===== config.mk =====
export PLATFORM = ihp-sg13g2
export DESIGN_NAME = m_ucodeseq_flat
export DESIGN_NICKNAME = d
export VERILOG_FILES = /design/src/rtl/m_ucodeseq_if.sv /design/src/rtl/m_ucodeseq.sv /design/src/flat_wrapper.sv
export SDC_FILE = /design/constraint.sdc
export NUM_CORES = 1
export LEC_CHECK = 0
export BUFFER_PORTS_ARGS = -buffer_cell sg13g2_buf_2
export CORE_MARGIN = 24
export CORE_UTILIZATION = 55
export DETAILED_ROUTE_END_ITERATION = 16
export PLACE_DENSITY = 0.81
export SLEW_MARGIN = 10
export SYNTH_ARGS = -nofsm -noshare
export SYNTH_HDL_FRONTEND = slang
export SYNTH_SLANG_ARGS = --single-unit
export TNS_END_PERCENT = 50

===== constraint.sdc =====
create_clock -name clk -period 1.19 [get_ports clk]
set_input_delay 0.119 -clock clk [delete_from_list [all_inputs] [get_ports clk]]
set_output_delay 0.119 -clock clk [all_outputs]
set_load 0.005 [all_outputs]

===== src/rtl/m_ucodeseq_if.sv =====
// Sequencer-side bundle: current ROM word fields, condition/dispatch inputs, bus/irq handshakes, ROM address out.
interface m_ucodeseq_if;
  logic [7:0] d_nxt;
  logic [2:0] d_ctl;
  logic       cond;
  logic [5:0] disp;
  logic       ack;
  logic       irq;
  logic       restart;
  logic [7:0] minx;
  logic       progress_ucode;
  logic       halted;
  logic       stall_to;

  modport master (
    output d_nxt, d_ctl, cond, disp, ack, irq, restart,
    input  minx, progress_ucode, halted, stall_to
  );

  modport slave (
    input  d_nxt, d_ctl, cond, disp, ack, irq, restart,
    output minx, progress_ucode, halted, stall_to
  );
endinterface


===== src/rtl/m_ucodeseq.sv =====
// Microcode sequencer feeding the registered control ROM: next-address select, boot, halt, bus timeout.
// Optional 2-entry return stack for CALL/RET when UCODE_CALLSTACK_EN is defined.
module m_ucodeseq #(
  parameter logic [7:0]  RESET_ADDR = 8'h00,
  parameter logic [7:0]  TRAP_ADDR  = 8'hF0,
  parameter logic [7:0]  IRQ_ADDR   = 8'hF8,
  parameter int unsigned TIMEOUT    = 16
) (
  input  logic         clk,
  input  logic         rst_n,
  m_ucodeseq_if.slave  bus
);

  localparam int unsigned AW        = 8;
  localparam logic [7:0]  WCNT_LAST = 8'(TIMEOUT - 1);

  typedef enum logic [1:0] {ST_BOOT, ST_RUN, ST_HALT} state_e;
  typedef enum logic [2:0] {
    OP_NEXT, OP_BRCOND, OP_DISPATCH, OP_WAITACK, OP_TRAP, OP_CALL, OP_RET, OP_HALT
  } op_e;

  state_e        state_q, state_d;
  logic [AW-1:0] cur_q, cur_d;
  logic [7:0]    wcnt_q, wcnt_d;
  logic          halted_q, halted_d;
  logic          stall_to_q, stall_to_d;
  logic [AW-1:0] minx_c;
  logic          pe_c;
  op_e           op;

`ifdef UCODE_CALLSTACK_EN
  logic [AW-1:0] stk0_q, stk0_d, stk1_q, stk1_d;
  logic [1:0]    sp_q, sp_d;
  logic [AW-1:0] ret_addr;
  assign ret_addr = AW'(cur_q + 8'd1);
`endif

  assign op = op_e'(bus.d_ctl);

  // Next-address select; cur follows every address the ROM accepts
  always_comb begin
    state_d    = state_q;
    wcnt_d     = 8'd0;
    halted_d   = halted_q;
    stall_to_d = 1'b0;
    minx_c     = cur_q;
    pe_c       = 1'b0;
`ifdef UCODE_CALLSTACK_EN
    stk0_d     = stk0_q;
    stk1_d     = stk1_q;
    sp_d       = sp_q;
`endif
    case (state_q)
      ST_BOOT: begin
        minx_c   = RESET_ADDR;
        pe_c     = 1'b1;
        state_d  = ST_RUN;
        halted_d = 1'b0;
      end
      ST_RUN: begin
        pe_c = 1'b1;
        case (op)
          OP_NEXT:     minx_c = bus.d_nxt;
          OP_BRCOND:   minx_c = {bus.d_nxt[7:1], bus.cond};
          OP_DISPATCH: minx_c = bus.irq ? IRQ_ADDR : {2'b00, bus.disp};
          OP_WAITACK: begin
            // ack has priority over an expiring timeout
            if (bus.ack) begin
              minx_c = bus.d_nxt;
            end else if (wcnt_q == WCNT_LAST) begin
              minx_c     = TRAP_ADDR;
              stall_to_d = 1'b1;
            end else begin
              pe_c   = 1'b0;
              minx_c = cur_q;
              wcnt_d = wcnt_q + 8'd1;
            end
          end
          OP_TRAP:     minx_c = TRAP_ADDR;
`ifdef UCODE_CALLSTACK_EN
          OP_CALL: begin
            minx_c = bus.d_nxt;
            // full stack drops its oldest entry
            case (sp_q)
              2'd0:    begin stk0_d = ret_addr; sp_d = 2'd1; end
              2'd1:    begin stk1_d = ret_addr; sp_d = 2'd2; end
              default: begin stk0_d = stk1_q; stk1_d = ret_addr; sp_d = 2'd2; end
            endcase
          end
          OP_RET: begin
            case (sp_q)
              2'd0:    minx_c = TRAP_ADDR;
              2'd1:    begin minx_c = stk0_q; sp_d = 2'd0; end
              default: begin minx_c = stk1_q; sp_d = 2'd1; end
            endcase
          end
`else
          OP_CALL:     minx_c = bus.d_nxt;
          OP_RET:      minx_c = bus.d_nxt;
`endif
          OP_HALT: begin
            pe_c     = 1'b0;
            minx_c   = cur_q;
            state_d  = ST_HALT;
            halted_d = 1'b1;
          end
          default:     minx_c = bus.d_nxt;
        endcase
      end
      ST_HALT: begin
        // ROM output is frozen on the HALT word, so its d_nxt is still valid
        if (bus.restart) begin
          minx_c   = bus.d_nxt;
          pe_c     = 1'b1;
          state_d  = ST_RUN;
          halted_d = 1'b0;
        end
      end
      default: state_d = ST_BOOT;
    endcase
    cur_d = pe_c ? minx_c : cur_q;
  end

  always_ff @(posedge clk or negedge rst_n) begin
    if (!rst_n) begin
      state_q    <= ST_BOOT;
      cur_q      <= RESET_ADDR;
      wcnt_q     <= 8'd0;
      halted_q   <= 1'b0;
      stall_to_q <= 1'b0;
    end else begin
      state_q    <= state_d;
      cur_q      <= cur_d;
      wcnt_q     <= wcnt_d;
      halted_q   <= halted_d;
      stall_to_q <= stall_to_d;
    end
  end

`ifdef UCODE_CALLSTACK_EN
  always_ff @(posedge clk or negedge rst_n) begin
    if (!rst_n) begin
      stk0_q <= '0;
      stk1_q <= '0;
      sp_q   <= 2'd0;
    end else begin
      stk0_q <= stk0_d;
      stk1_q <= stk1_d;
      sp_q   <= sp_d;
    end
  end
`endif

  assign bus.minx           = minx_c;
  assign bus.progress_ucode = pe_c;
  assign bus.halted         = halted_q;
  assign bus.stall_to       = stall_to_q;

endmodule


===== src/flat_wrapper.sv =====
// flat-port wrapper written by rule: the top's interface ports become plain ports
module m_ucodeseq_flat 
#(
  parameter logic [7:0]  RESET_ADDR = 8'h00,
  parameter logic [7:0]  TRAP_ADDR  = 8'hF0,
  parameter logic [7:0]  IRQ_ADDR   = 8'hF8,
  parameter int unsigned TIMEOUT    = 16
)
  (clk, rst_n, bus_d_nxt, bus_d_ctl, bus_cond, bus_disp, bus_ack, bus_irq, bus_restart, bus_minx, bus_progress_ucode, bus_halted, bus_stall_to);
  m_ucodeseq_if bus_i ();
  input  logic clk;
  input  logic rst_n;
  input wire logic [$bits(bus_i.d_nxt)-1:0] bus_d_nxt;
  input wire logic [$bits(bus_i.d_ctl)-1:0] bus_d_ctl;
  input wire logic [$bits(bus_i.cond)-1:0] bus_cond;
  input wire logic [$bits(bus_i.disp)-1:0] bus_disp;
  input wire logic [$bits(bus_i.ack)-1:0] bus_ack;
  input wire logic [$bits(bus_i.irq)-1:0] bus_irq;
  input wire logic [$bits(bus_i.restart)-1:0] bus_restart;
  output wire logic [$bits(bus_i.minx)-1:0] bus_minx;
  output wire logic [$bits(bus_i.progress_ucode)-1:0] bus_progress_ucode;
  output wire logic [$bits(bus_i.halted)-1:0] bus_halted;
  output wire logic [$bits(bus_i.stall_to)-1:0] bus_stall_to;
  assign bus_i.d_nxt = bus_d_nxt;
  assign bus_i.d_ctl = bus_d_ctl;
  assign bus_i.cond = bus_cond;
  assign bus_i.disp = bus_disp;
  assign bus_i.ack = bus_ack;
  assign bus_i.irq = bus_irq;
  assign bus_i.restart = bus_restart;
  assign bus_minx = bus_i.minx;
  assign bus_progress_ucode = bus_i.progress_ucode;
  assign bus_halted = bus_i.halted;
  assign bus_stall_to = bus_i.stall_to;
  m_ucodeseq #(.RESET_ADDR(RESET_ADDR), .TRAP_ADDR(TRAP_ADDR), .IRQ_ADDR(IRQ_ADDR), .TIMEOUT(TIMEOUT)) u_core (.clk(clk), .rst_n(rst_n), .bus(bus_i));
endmodule

Word level (Yosys, flattened, before mapping)
Cells that the tools add are included.
{"block": "totals", "rom_bits": 0, "latchBits": 0, "out_inout_bits": 11, "ram_bits": 0, "mem_count": 0, "in_bits": 23, "register_bits": 20, "wordCells": 48}
{"block": "classes", "order_cmp": 0, "n_div": 0, "mux": 24, "n_shift": 0, "eq_ne": 12, "n_reduce_logical": 6, "multipliers": 0, "bitwise_logic": 0, "add_sub_neg": 1}
{"cell": "$mux W8", "n": 8}
{"cell": "$pmux W8 S6", "n": 1}
{"cell": "$pmux W8 S3", "n": 1}
{"cell": "$eq A3 B3 Y1 const B", "n": 4}
{"cell": "$add A8 B1 Y8 const B", "n": 1}
{"cell": "$eq A8 B4 Y1 const B", "n": 1}
{"cell": "$mux W1", "n": 8}
{"cell": "$eq A3 B2 Y1 const B", "n": 2}
{"cell": "$pmux W1 S3", "n": 2}
{"cell": "$pmux W2 S3", "n": 1}
{"cell": "$mux W2", "n": 2}
{"cell": "$ne A2 B2 Y1 const B", "n": 2}
{"cell": "$eq A3 B1 Y1 const B", "n": 1}
{"cell": "$logic_not A3 Y1", "n": 1}
{"cell": "$reduce_and A3 Y1", "n": 1}
{"cell": "$reduce_bool A3 Y1", "n": 1}
{"cell": "$reduce_or A3 Y1", "n": 1}
{"cell": "$eq A2 B1 Y1 const B", "n": 1}
{"cell": "$eq A2 B2 Y1 const B", "n": 1}
{"cell": "$logic_not A2 Y1", "n": 1}
{"cell": "$pmux W1 S2", "n": 1}
{"cell": "$reduce_and A2 Y1", "n": 1}

Depth between registers and ports, before layout
Gate-level depths: netlist (run 1).
{"block": "logic_depth", "ltp_word": 5, "depth_mapped": 6, "mapped_depth_nobuf": 5}

Worst setup path after synthesis (run 1)
No wires, ideal clock.
{"block": "synth_path", "path_kind": "reg2out", "start": "register u_core.wcnt_q[0]", "end": "output port bus_minx[6]", "path_buffers": 0, "arrival_time_ns": 0.940, "path_slack_ns": 0.131, "t_required_ns": 1.071, "path_stages_with_launch": 6, "path_cell_list": "dfrbpq_1 -> and4_2 -> nand3b_1 -> nand3b_1 -> nand4_1 -> a221oi_1"}
{"block": "synth_via", "elab_chain_cells": 5}
{"element": "from (decl)", "line": "m_ucodeseq.sv:24", "source": "logic [7:0] wcnt_q, wcnt_d;"}
{"element": "from (signal assigned)", "line": "m_ucodeseq.sv:134", "source": "wcnt_q <= wcnt_d;"}
{"element": "$eq A8 B4 Y1", "line": "m_ucodeseq.sv:70", "source": "end else if (wcnt_q == WCNT_LAST) begin"}
{"element": "$mux W8", "line": "m_ucodeseq.sv:70"}
{"element": "$mux W8", "line": "m_ucodeseq.sv:68", "source": "if (bus.ack) begin"}
{"element": "$pmux W8 S6", "line": "m_ucodeseq.sv:62", "source": "case (op)"}
{"element": "$pmux W8 S3", "line": "m_ucodeseq.sv:53", "source": "case (state_q)"}
{"element": "to (decl)", "line": "flat_wrapper.sv:20", "source": "output wire logic [$bits(bus_i.minx)-1:0] bus_minx;"}
No other way between the ends.

Worst setup path in the final report (run 1)
{"block": "layout_path", "start": "register u_core.wcnt_q[3]", "end": "output port bus_minx[6]"}
Same word-level chain as after synthesis.

==> reports/results.txt, run 1 <==
FMAX - 0.708 GHz
cell area after layout - 3000 sq um
commonest non-fill, non-tap cell in the layout - buf_2
Cell Int Power - 0.00121 W
clock tree buffer depth - 2
Mapped Avg Cell Area - 15.0 sq um
largest net degree at the start of global routing - 9
# clock sinks - 20
n_diodes - 0
Syn Inst Count - 165
total power - 0.00154 W
Clk Latency, worst-skew pair - 0.19 ns
first-pass GRT wire length - 8810 microns
Die Width - 115 microns
part of the power in registers - 65.0%
switching power total - 0.000330 W
Fin Setup TNS - -1.76 ns
fin crit period - 1.41 ns
crit end category - output port
remaining antenna violation count - 0
# fillers - 222
fraction of layout cells with a size suffix above 1 - 24.3%
Leakage - 95.0 nW
initial antenna violation count - 0
Synth cell types - 30
Top Metal Used - Metal5
vias per cell - 6.28
Max VDD drop - 3.10 mV
Worst Path Required - 1.07 ns
Clk pwr share - 14.6%
Pwr Density - 513 nW/um^2
GRT overflow - 0
row cnt - 17
Clk pin slew, worst setup/hold paths - 0.06 ns
HPWL Detailed - 4380 microns
Metal3 wire length - 2280 microns
H-tree depth - 2
wire per inst - 24.9 microns
RSZ-0062 raised after global routing - yes
DIE AREA - 13,200 sq um
Final Cycle Share - 119%
Core Area - 4290 sq um
Yosys reg bits - 20
GRT Resource Usage Total - 6.17%
Final Setup Violations - 12
Port-buffer cells - 33
critical path fanouts, max - 3
Mapped Area - 2470 sq um
outcome - complete, but fails checks
vias - 1,444
Layout area overhead - 21.4%
vias in the first global route - 1,397
Startpoint Class - flop
root cell of the clock tree - buf_2
highest-count cells in the layout ignoring fill and taps - buf_2 (41), buf_1 (29), nor2_1 (18), dfrbpq_1 (18), o21ai_1 (14)
crit path DAT - 1.29 ns
Net Sw Frac - 21.5%
DR iter-0 viols - 177
Initial Utilization - 57.6%
DRC - 0
Final #Nets - 255
syn_nets - 188
fin. max-slew vios - 0
power share of the combinational group - 20.4%
max-fanout violation count - 0
final hold violation count - 0
Hold-fix buffers, CTS - 0
sequential cell area fraction in the yosys report - 39.7%
placer congestion estimate - 0.519
Metal2 wire length - 3080 microns
violated checks - setup timing
final worst clock skew - 0.00659 ns
CTS buffer count - 5
Yosys Warn Count - 1
Worst slew margin - 90.0%
DR pass1 iterations - 4
die span in y - 115 microns
critical path type - reg2out
placed cell areas - 2820 sq um
WL final - 5720 microns
Metal4 routed WL - 352 microns
Tap Count - 0
PnR worst setup slack - -0.222 ns
Ports - 34
maxcap violations - 0
Slew @ Worst Pin - 0.252 ns
CTS tree - built
Hold WC Path Type - in2async
[registers in the layout (all words and copies together), names as in the netlist]
register             cells
u_core.cur_q             8
u_core.wcnt_q            8
u_core.state_q           2
u_core.bus.halted        1
u_core.bus.stall_to      1
[critical path: stages (launching register included)]
cell	delay (ns)
dfrbpq_1	0.19
and4_2	0.19
nand3b_1	0.14
nand3b_1	0.09
nand4_1	0.13
a221oi_1	0.24
buf_2	0.14
[stage by stage]
stage / hold slack [ns] / util (%) / cells / setup slack, ns
floorplan: 0.216 / - / 165 / 0.131
global placement: 0.294 / 65.8 / 214 / 0.0207
detailed placement: 0.302 / 65.8 / 214 / -0.0123
CTS: 0.145 / 68.6 / 228 / -0.225
global route: 0.137 / 69.9 / 230 / -0.321
finish: 0.153 / 69.9 / 230 / -0.222
[layer usage]
layer	up-vias	GRT usage, %
Metal5	-	0
Metal4	2	0.0741
Metal3	62	8.44
Metal2	648	17.3
Metal1	732	-
[worst paths after layout]
kind                            slack, ns        startpoint  depth (start not counted)                end
max in group asynchronous            0.74             rst_n                          2  u_core.bus.halted
worst min register to register       0.32   u_core.cur_q[2]                          1    u_core.cur_q[2]
worst max register to register      -0.10  u_core.wcnt_q[3]                         10    u_core.cur_q[0]
min in group clk                     0.16      bus_d_nxt[0]                          3    u_core.cur_q[0]
worst min-delay path                 0.15             rst_n                          1   u_core.wcnt_q[1]
worst max-delay path                -0.22  u_core.wcnt_q[3]                          6        bus_minx[6]
[final cells by class]
class                   count  area (sq um)  share of cell area (%)
clock buffers               5          45.4                    1.51
flip-flops and latches     20           983                    32.8
inverters                  13          72.6                    2.42
repair buffers             67           584                    19.5
multi-input cells         125          1310                    43.8
[kinds of logic after synthesis]
kind of cell	Yosys count	synth area share, %
AO/OA/AOI/OAI	42	18.5
buffers and inverters	20	8.30
XOR/XNOR	7	4.11
AND/OR/NAND/NOR	73	27.1
multiplexers	3	2.28
flip-flops	20	39.7
[power groups by stage]
stage                     combinational (W)  sequential (W)  clock, W
after floorplan                    0.000173         0.00100         0
after global placement             0.000272         0.00101         0
after detailed placement           0.000286         0.00101         0
after CTS                          0.000298        0.000998  0.000229
after global routing               0.000344         0.00100  0.000255
final                              0.000313        0.000999  0.000224
[synth_stat cells]
cell type | n | area [sq um]
and3_1 | 1 | 12.7
and2_1 | 2 | 18.1
dfrbpq_1 | 20 | 980
nor2b_1 | 2 | 18.1
nand4_1 | 2 | 21.8
nand2_1 | 13 | 94.3
buf_2 | 1 | 9.07
buf_8 | 5 | 118
mux2_2 | 1 | 20.0
and4_2 | 1 | 16.3
nand3_1 | 8 | 72.6
nor3_1 | 8 | 72.6
nand2b_1 | 9 | 81.6
nor4_1 | 2 | 21.8
xnor2_1 | 1 | 14.5
nor3_2 | 1 | 16.3
inv_1 | 13 | 70.8
nand3b_1 | 2 | 25.4
a221oi_1 | 8 | 116
a22oi_1 | 4 | 43.4
or2_1 | 1 | 9.07
xor2_1 | 6 | 87.1
o21ai_1 | 14 | 127
buf_1 | 1 | 7.26
nor4_2 | 2 | 43.5
a21o_1 | 7 | 88.9
or4_1 | 1 | 14.5
mux2_1 | 2 | 36.3
nor2_1 | 18 | 131
a21oi_1 | 9 | 81.6
[repair_timing]
item,CTS,global route
cloned,0,0
endpoints found under the hold margin,0,0
gates resized for setup,3,8
pin swaps,6,5
endpoints found under the setup margin,11,13
setup buffers,9,2
(Power assumes the default switching activity.)
==> run 2: changes to the inputs <==
--- a/config.mk
+++ b/config.mk
@@ -10,6 +10,7 @@
 export CORE_UTILIZATION = 55
 export DETAILED_ROUTE_END_ITERATION = 16
 export PLACE_DENSITY = 0.81
+export REMOVE_ABC_BUFFERS = 1
 export SLEW_MARGIN = 10
 export SYNTH_ARGS = -nofsm -noshare
 export SYNTH_HDL_FRONTEND = slang
==> constraint.sdc (replaced) <==
create_clock -name clk -period 1.19 [get_ports clk]
set_input_delay 0.119 -clock clk [delete_from_list [all_inputs] [get_ports clk]]
set_output_delay 0.119 -clock clk [all_outputs]
set_load 0.02 [all_outputs]
==> run 2 against run 1 <==
The run still ends with setup timing unresolved. Worst hold slack got worse by 0.030 ns. Via count grew 2.3%. Final area rose by 3.4%. Utilization is 2.4 points higher. Critical path type unchanged. Critical endpoint is now bus_minx[4]. Largest cell class unchanged.
==> reports/results.txt, run 2 (synthesis results as in run 1) <==
Final Util - 72.3%
Worst Path Required - 1.07 ns
largest net degree at the start of global routing - 9
switching power total - 0.000357 W
Cell Int Power - 0.00122 W
Final #Nets - 268
Reg-to-Reg Start - u_core.wcnt_q[3]
Leakage - 92.3 nW
H-tree depth - 2
fin. max-slew vios - 0
DRC - 0
Tap Count - 0
remaining antenna violation count - 0
DIE AREA - 13,200 sq um
GRT Resource Usage Total - 6.50%
Startpoint Class - flop
RSZ-0062 raised after global routing - yes
Clk Latency, worst-skew pair - 0.20 ns
leading registers by flop count - u_core.cur_q (8), u_core.wcnt_q (8), u_core.state_q (2)
Hold WC Path Type - in2async
crit end category - output port
Critical Path Max Stage Delay - 0.20 ns
Layout area overhead - 25.5%
critical path fanouts, max - 5
Max VDD drop - 3.36 mV
# clock sinks - 20
WL final - 5790 microns
worst-path cell with the longest stage delay - dfrbpq_1
GRT overflow - 0
Pwr Density - 508 nW/um^2
vias in the first global route - 1,527
n_diodes - 0
critical path type - reg2out
Slew @ Worst Pin - 0.283 ns
row cnt - 17
vias - 1,477
final hold violation count - 0
FMAX - 0.659 GHz
fin crit period - 1.52 ns
PnR worst setup slack - -0.328 ns
Clk pin slew, worst setup/hold paths - 0.07 ns
max-fanout violation count - 0
final worst clock skew - 0.0115 ns
Hold-fix buffers, CTS - 0
die span in y - 115 microns
Port-buffer cells - 33
initial antenna violation count - 0
DR pass1 iterations - 4
outcome - complete, but fails checks
highest-count cells in the layout ignoring fill and taps - buf_1 (41), buf_2 (40), dfrbpq_1 (20)
flop-to-flop setup slack - -0.32 ns
wire per inst - 23.8 microns
clock tree buffer depth - 2
Initial Utilization - 57.6%
CP dominant cell by count - buf_2
Critical Path Start - u_core.wcnt_q[3]
Hold Slack - 0.123 ns
Core Area - 4290 sq um
Clk pwr share - 14.4%
CTS tree - built
commonest non-fill, non-tap cell in the layout - buf_1
Die Width - 115 microns
Final Setup Violations - 16
HPWL Detailed - 4410 microns
Final Cycle Share - 128%
DR iter-0 viols - 143
maxcap violations - 0
violated checks - setup timing
critical path's top delay family - simple AND/OR/NAND/NOR gates
CTS buffer count - 5
Net Sw Frac - 22.6%
placer congestion estimate - 0.573
worst path bufs/invs - 3
Ports - 34
fraction of layout cells with a size suffix above 1 - 21.4%
power share of the combinational group - 22.4%
first-pass GRT wire length - 9220 microns
vias per cell - 6.08
part of the power in registers - 63.2%
root cell of the clock tree - buf_2
Worst slew margin - 88.7%
Cell Chain, Critical Path - and4_2 > nand3b_1 > buf_2 > buf_2 > nor4_2 > nor4_2 > a221oi_1 > buf_2
crit path DAT - 1.40 ns
==> run 2: cell count changes in the layout (fill, tap and decap cells not counted), sizes merged <==
cell  previous run  this run
buf             72        85
==> run 2: cell type report <==
class,count,area (sq um)
fill,211,1190
inverter,13,70.8
multi-input combinational,125,1290
timing repair buffer,80,709
sequential,20,980
clock buffer,5,45.4
==> run 2: power groups by stage <==
stage	Clock (W)	Combinational, W	Sequential [W]
finish	0.000226	0.000353	0.000996
global route	0.000264	0.000388	0.000999
CTS	0.000233	0.000327	0.000996
detailed placement	0	0.000319	0.00101
global placement	0	0.000308	0.00101
floorplan	0	0.000170	0.00101
==> run 2: final timing paths <==
kind	endpoint	depth (start not counted)
worst max-delay path	bus_minx[4]	8
worst min-delay path	u_core.cur_q[7]	1
worst max register to register	u_core.cur_q[4]	12
worst min register to register	u_core.cur_q[0]	2
max in group asynchronous	u_core.cur_q[2]	2
min in group clk	u_core.cur_q[0]	3
==> run 2: through the flow <==
step	std cells	cell area (sq um)	power (W)	worst slack, ns	TNS [ns]
2_1_floorplan	158	2340	0.00118	-0.00466	-0.00466
3_3_place_gp	216	2830	0.00132	-0.00443	-0.00443
3_5_place_dp	216	2830	0.00133	-0.0875	-0.335
4_1_cts	240	3030	0.00156	-0.306	-3.10
5_1_grt	243	3100	0.00165	-0.446	-5.28
6_report	243	3100	0.00158	-0.328	-3.74
==> run 2: timing repair <==
| item | 4_1_cts | 5_1_grt |
|---|---|---|
| pin swaps | 10 | 6 |
| gates resized for setup | 4 | 6 |
| setup buffers | 19 | 3 |
| setup endpoints to repair | 11 | 18 |
==> run 2: metal layers <==
metal / wire [microns] / GRT usage, % / vias to the layer above
Metal1: - / - / 759
Metal2: 3010 / 16.5 / 652
Metal3: 2400 / 9.34 / 64
Metal4: 370 / 1.19 / 2
Metal5: 2 / 0 / -
==> run 3: changes to the inputs <==
--- a/config.mk
+++ b/config.mk
@@ -5,9 +5,10 @@
 export SDC_FILE = /design/constraint.sdc
 export NUM_CORES = 1
 export LEC_CHECK = 0
+export ABC_AREA = 1
 export BUFFER_PORTS_ARGS = -buffer_cell sg13g2_buf_2
 export CORE_MARGIN = 24
-export CORE_UTILIZATION = 55
+export CORE_UTILIZATION = 54
 export DETAILED_ROUTE_END_ITERATION = 16
 export PLACE_DENSITY = 0.81
 export REMOVE_ABC_BUFFERS = 1
==> run 3 against run 2 <==
The flow still finishes with violations (setup timing). Worst hold slack better by 0.0061 ns. Synthesized area is 8.4% lower. Clock power is 4% lower. Critical path depth is 4 higher. Sequential power is 0.7% lower. Fmax is 19% higher. Combinational power is 23% lower. Utilization is 1.6 points lower. Wire length is 18% lower. Final area is 11% lower. Via count is 13% lower. Synthesized cell count is 6.7% higher. Critical endpoint unchanged.
==> reports/results.txt, run 3 <==
outcome - complete, but fails checks
violated checks - setup timing
max-fanout violation count - 0
Slew @ Worst Pin - 0.227 ns
Clk Latency, worst-skew pair - 0.19 ns
CP dominant cell by count - nand2_2
Yosys reg bits - 20
Worst Path Required - 1.07 ns
FMAX - 0.786 GHz
# fillers - 204
placer congestion estimate - 0.554
critical path fanouts, max - 3
maxcap violations - 0
n_diodes - 0
DR iter-0 viols - 52
sequential cell area fraction in the yosys report - 43.3%
Yosys Warn Count - 1
CTS tree - built
PnR worst setup slack - -0.0820 ns
Worst slew margin - 91.0%
Cell Chain, Critical Path - nand2_2 > inv_4 > nand2_2 > nor2b_2 > nand2_2 > buf_4 > nand2_2 > nand2_1 > nand3_1 > nand2_1 > nand2_1 > buf_2
fin crit period - 1.27 ns
vias in the first global route - 1,270
Critical Path Max Stage Delay - 0.20 ns
Synth cell types - 22
row cnt - 16
fin. max-slew vios - 0
clock tree buffer depth - 2
# clock sinks - 20
wire per inst - 20.7 microns
DR pass1 iterations - 4
Metal2 wire length - 2510 microns
critical path type - reg2out
Hold WC Path Type - in2reg
worst-path cell with the longest stage delay - dfrbpq_2
highest-count cells in the layout ignoring fill and taps - nand2_1 (49), buf_2 (37), nand3_1 (19)
placed cell areas - 2590 sq um
Syn Inst Count - 176
Mapped Area - 2260 sq um
Core Area - 3890 sq um
synth cell count leaders - nand2_1 (56), dfrbpq_1 (20), nand3_1 (19)
final hold violation count - 0
crit path DAT - 1.15 ns
commonest non-fill, non-tap cell in the layout - nand2_1
Startpoint Class - flop
Pwr Density - 537 nW/um^2
Metal3 wire length - 2100 microns
CTS buffer count - 5
Synth area leaders - dfrbpq_1 (43%), nand2_1 (18%), nand3_1 (7.6%)
Max VDD drop - 3.96 mV
final worst clock skew - 0.00419 ns
Mapped Avg Cell Area - 12.8 sq um
DRC - 0
placed cells - 215
Layout area overhead - 21.7%
Final Util - 70.7%
Die Width - 113 microns
largest net degree at the start of global routing - 9
Final Cycle Share - 107%
first-pass GRT wire length - 7190 microns
H-tree depth - 2
final cell count without fillers - 228
root cell of the clock tree - buf_2
GRT overflow - 0
dominant cell type by area after synthesis - dfrbpq_1
WL final - 4720 microns
Tap Count - 0
Hold-fix buffers, CTS - 0
RSZ-0062 raised after global routing - yes
Final Setup Violations - 9
most frequent cell after synthesis - nand2_1
Port-buffer cells - 33
Metal4 routed WL - 107 microns
initial antenna violation count - 0
Initial Utilization - 58.1%
Clk pin slew, worst setup/hold paths - 0.06 ns
HPWL Detailed - 3790 microns
leading registers by flop count - u_core.cur_q (8), u_core.wcnt_q (8), u_core.state_q (2)
crit end category - output port
cell area after layout - 2750 sq um
Leakage - 85.6 nW
Ports - 34
DIE AREA - 12,700 sq um
remaining antenna violation count - 0
vias - 1,280
setup slack at placement - 0.0966 ns
GRT Resource Usage Total - 5.25%
top-area cell type share of the netlist area - 43.3%
Synth Flop Type - dfrbpq_1
die span in y - 113 microns
Final #Nets - 253
vias per cell - 5.61
fraction of layout cells with a size suffix above 1 - 27.2%
==> run 3: changes by cell type in the layout (fill, tap and decap cells not counted), moves of 6 or more <==
cell	delta
o21ai_1	-11
nand2_1	+37
nand2b_1	-6
nand2_2	+11
buf_1	-26
a221oi_1	-8
a21o_1	-6
nand3_1	+11
==> run 3: what timing repair did <==
action                                 CTS  global route
pin swaps                                1             1
setup endpoints to repair                9             9
endpoints found under the hold margin    0             0
setup buffers                            5             3
gates cloned                             0             0
resized for setup                        3             8
==> run 3: cell families after synthesis <==
family | after synthesis | synth area share [%]
simple gates | 116 | 42.2
buf+inv | 21 | 6.26
flops | 20 | 43.3
compound gates | 18 | 7.54
xor+xnor | 1 | 0.642
==> run 3: layout make-up <==
cell class                      count  area, sq um  share of cell area (%)
Clock buffer                        5         45.4                    1.65
Inverter                           19          120                    4.35
Multi-Input combinational cell    135         1160                    42.3
Sequential cell                    20          983                    35.8
Timing Repair Buffer               49          437                    15.9
==> run 3: worst paths after layout <==
kind / end / cells after the start / slack, ns / start
min in group asynchronous: u_core.wcnt_q[6] / 1 / 0.16 / rst_n
hold reg to reg: u_core.wcnt_q[7] / 2 / 0.29 / u_core.wcnt_q[7]
setup reg to reg: u_core.wcnt_q[7] / 10 / 0.16 / u_core.wcnt_q[0]
max in group asynchronous: u_core.wcnt_q[5] / 2 / 0.74 / rst_n
hold / removal: u_core.cur_q[3] / 3 / 0.13 / bus_d_nxt[3]
setup / recovery: bus_minx[4] / 12 / -0.08 / u_core.wcnt_q[0]
==> run 3: worst max-delay path: cells and delay by family, from the launching register on <==
kind	cells	cell delay, ns
flops	1	0.20
simple gates	9	0.55
buf+inv	3	0.22
==> run 3: through the flow <==
stage / TNS [ns] / hold WS, ns / power [W]
after floorplan: 0 / 0.216 / 0.00114
after global placement: 0 / 0.273 / 0.00125
after detailed placement: 0 / 0.280 / 0.00126
after CTS: -0.607 / 0.129 / 0.00147
after global routing: -1.74 / 0.116 / 0.00154
final: -0.537 / 0.130 / 0.00148
==> run 3: power breakdown <==
part,total (W),internal [W],switching [W]
Combinational,0.000271,0.000111,0.000160
Clock,0.000217,0.0000835,0.000134
Sequential,0.000989,0.000970,0.0000198
==> run 3: per-layer routing <==
metal,GRT usage (%),vias up,share of wire [%]
Metal5,0,-,0.15
Metal4,0,2,2.3
Metal3,8.43,31,44
Metal2,13.1,563,53
Metal1,-,684,-
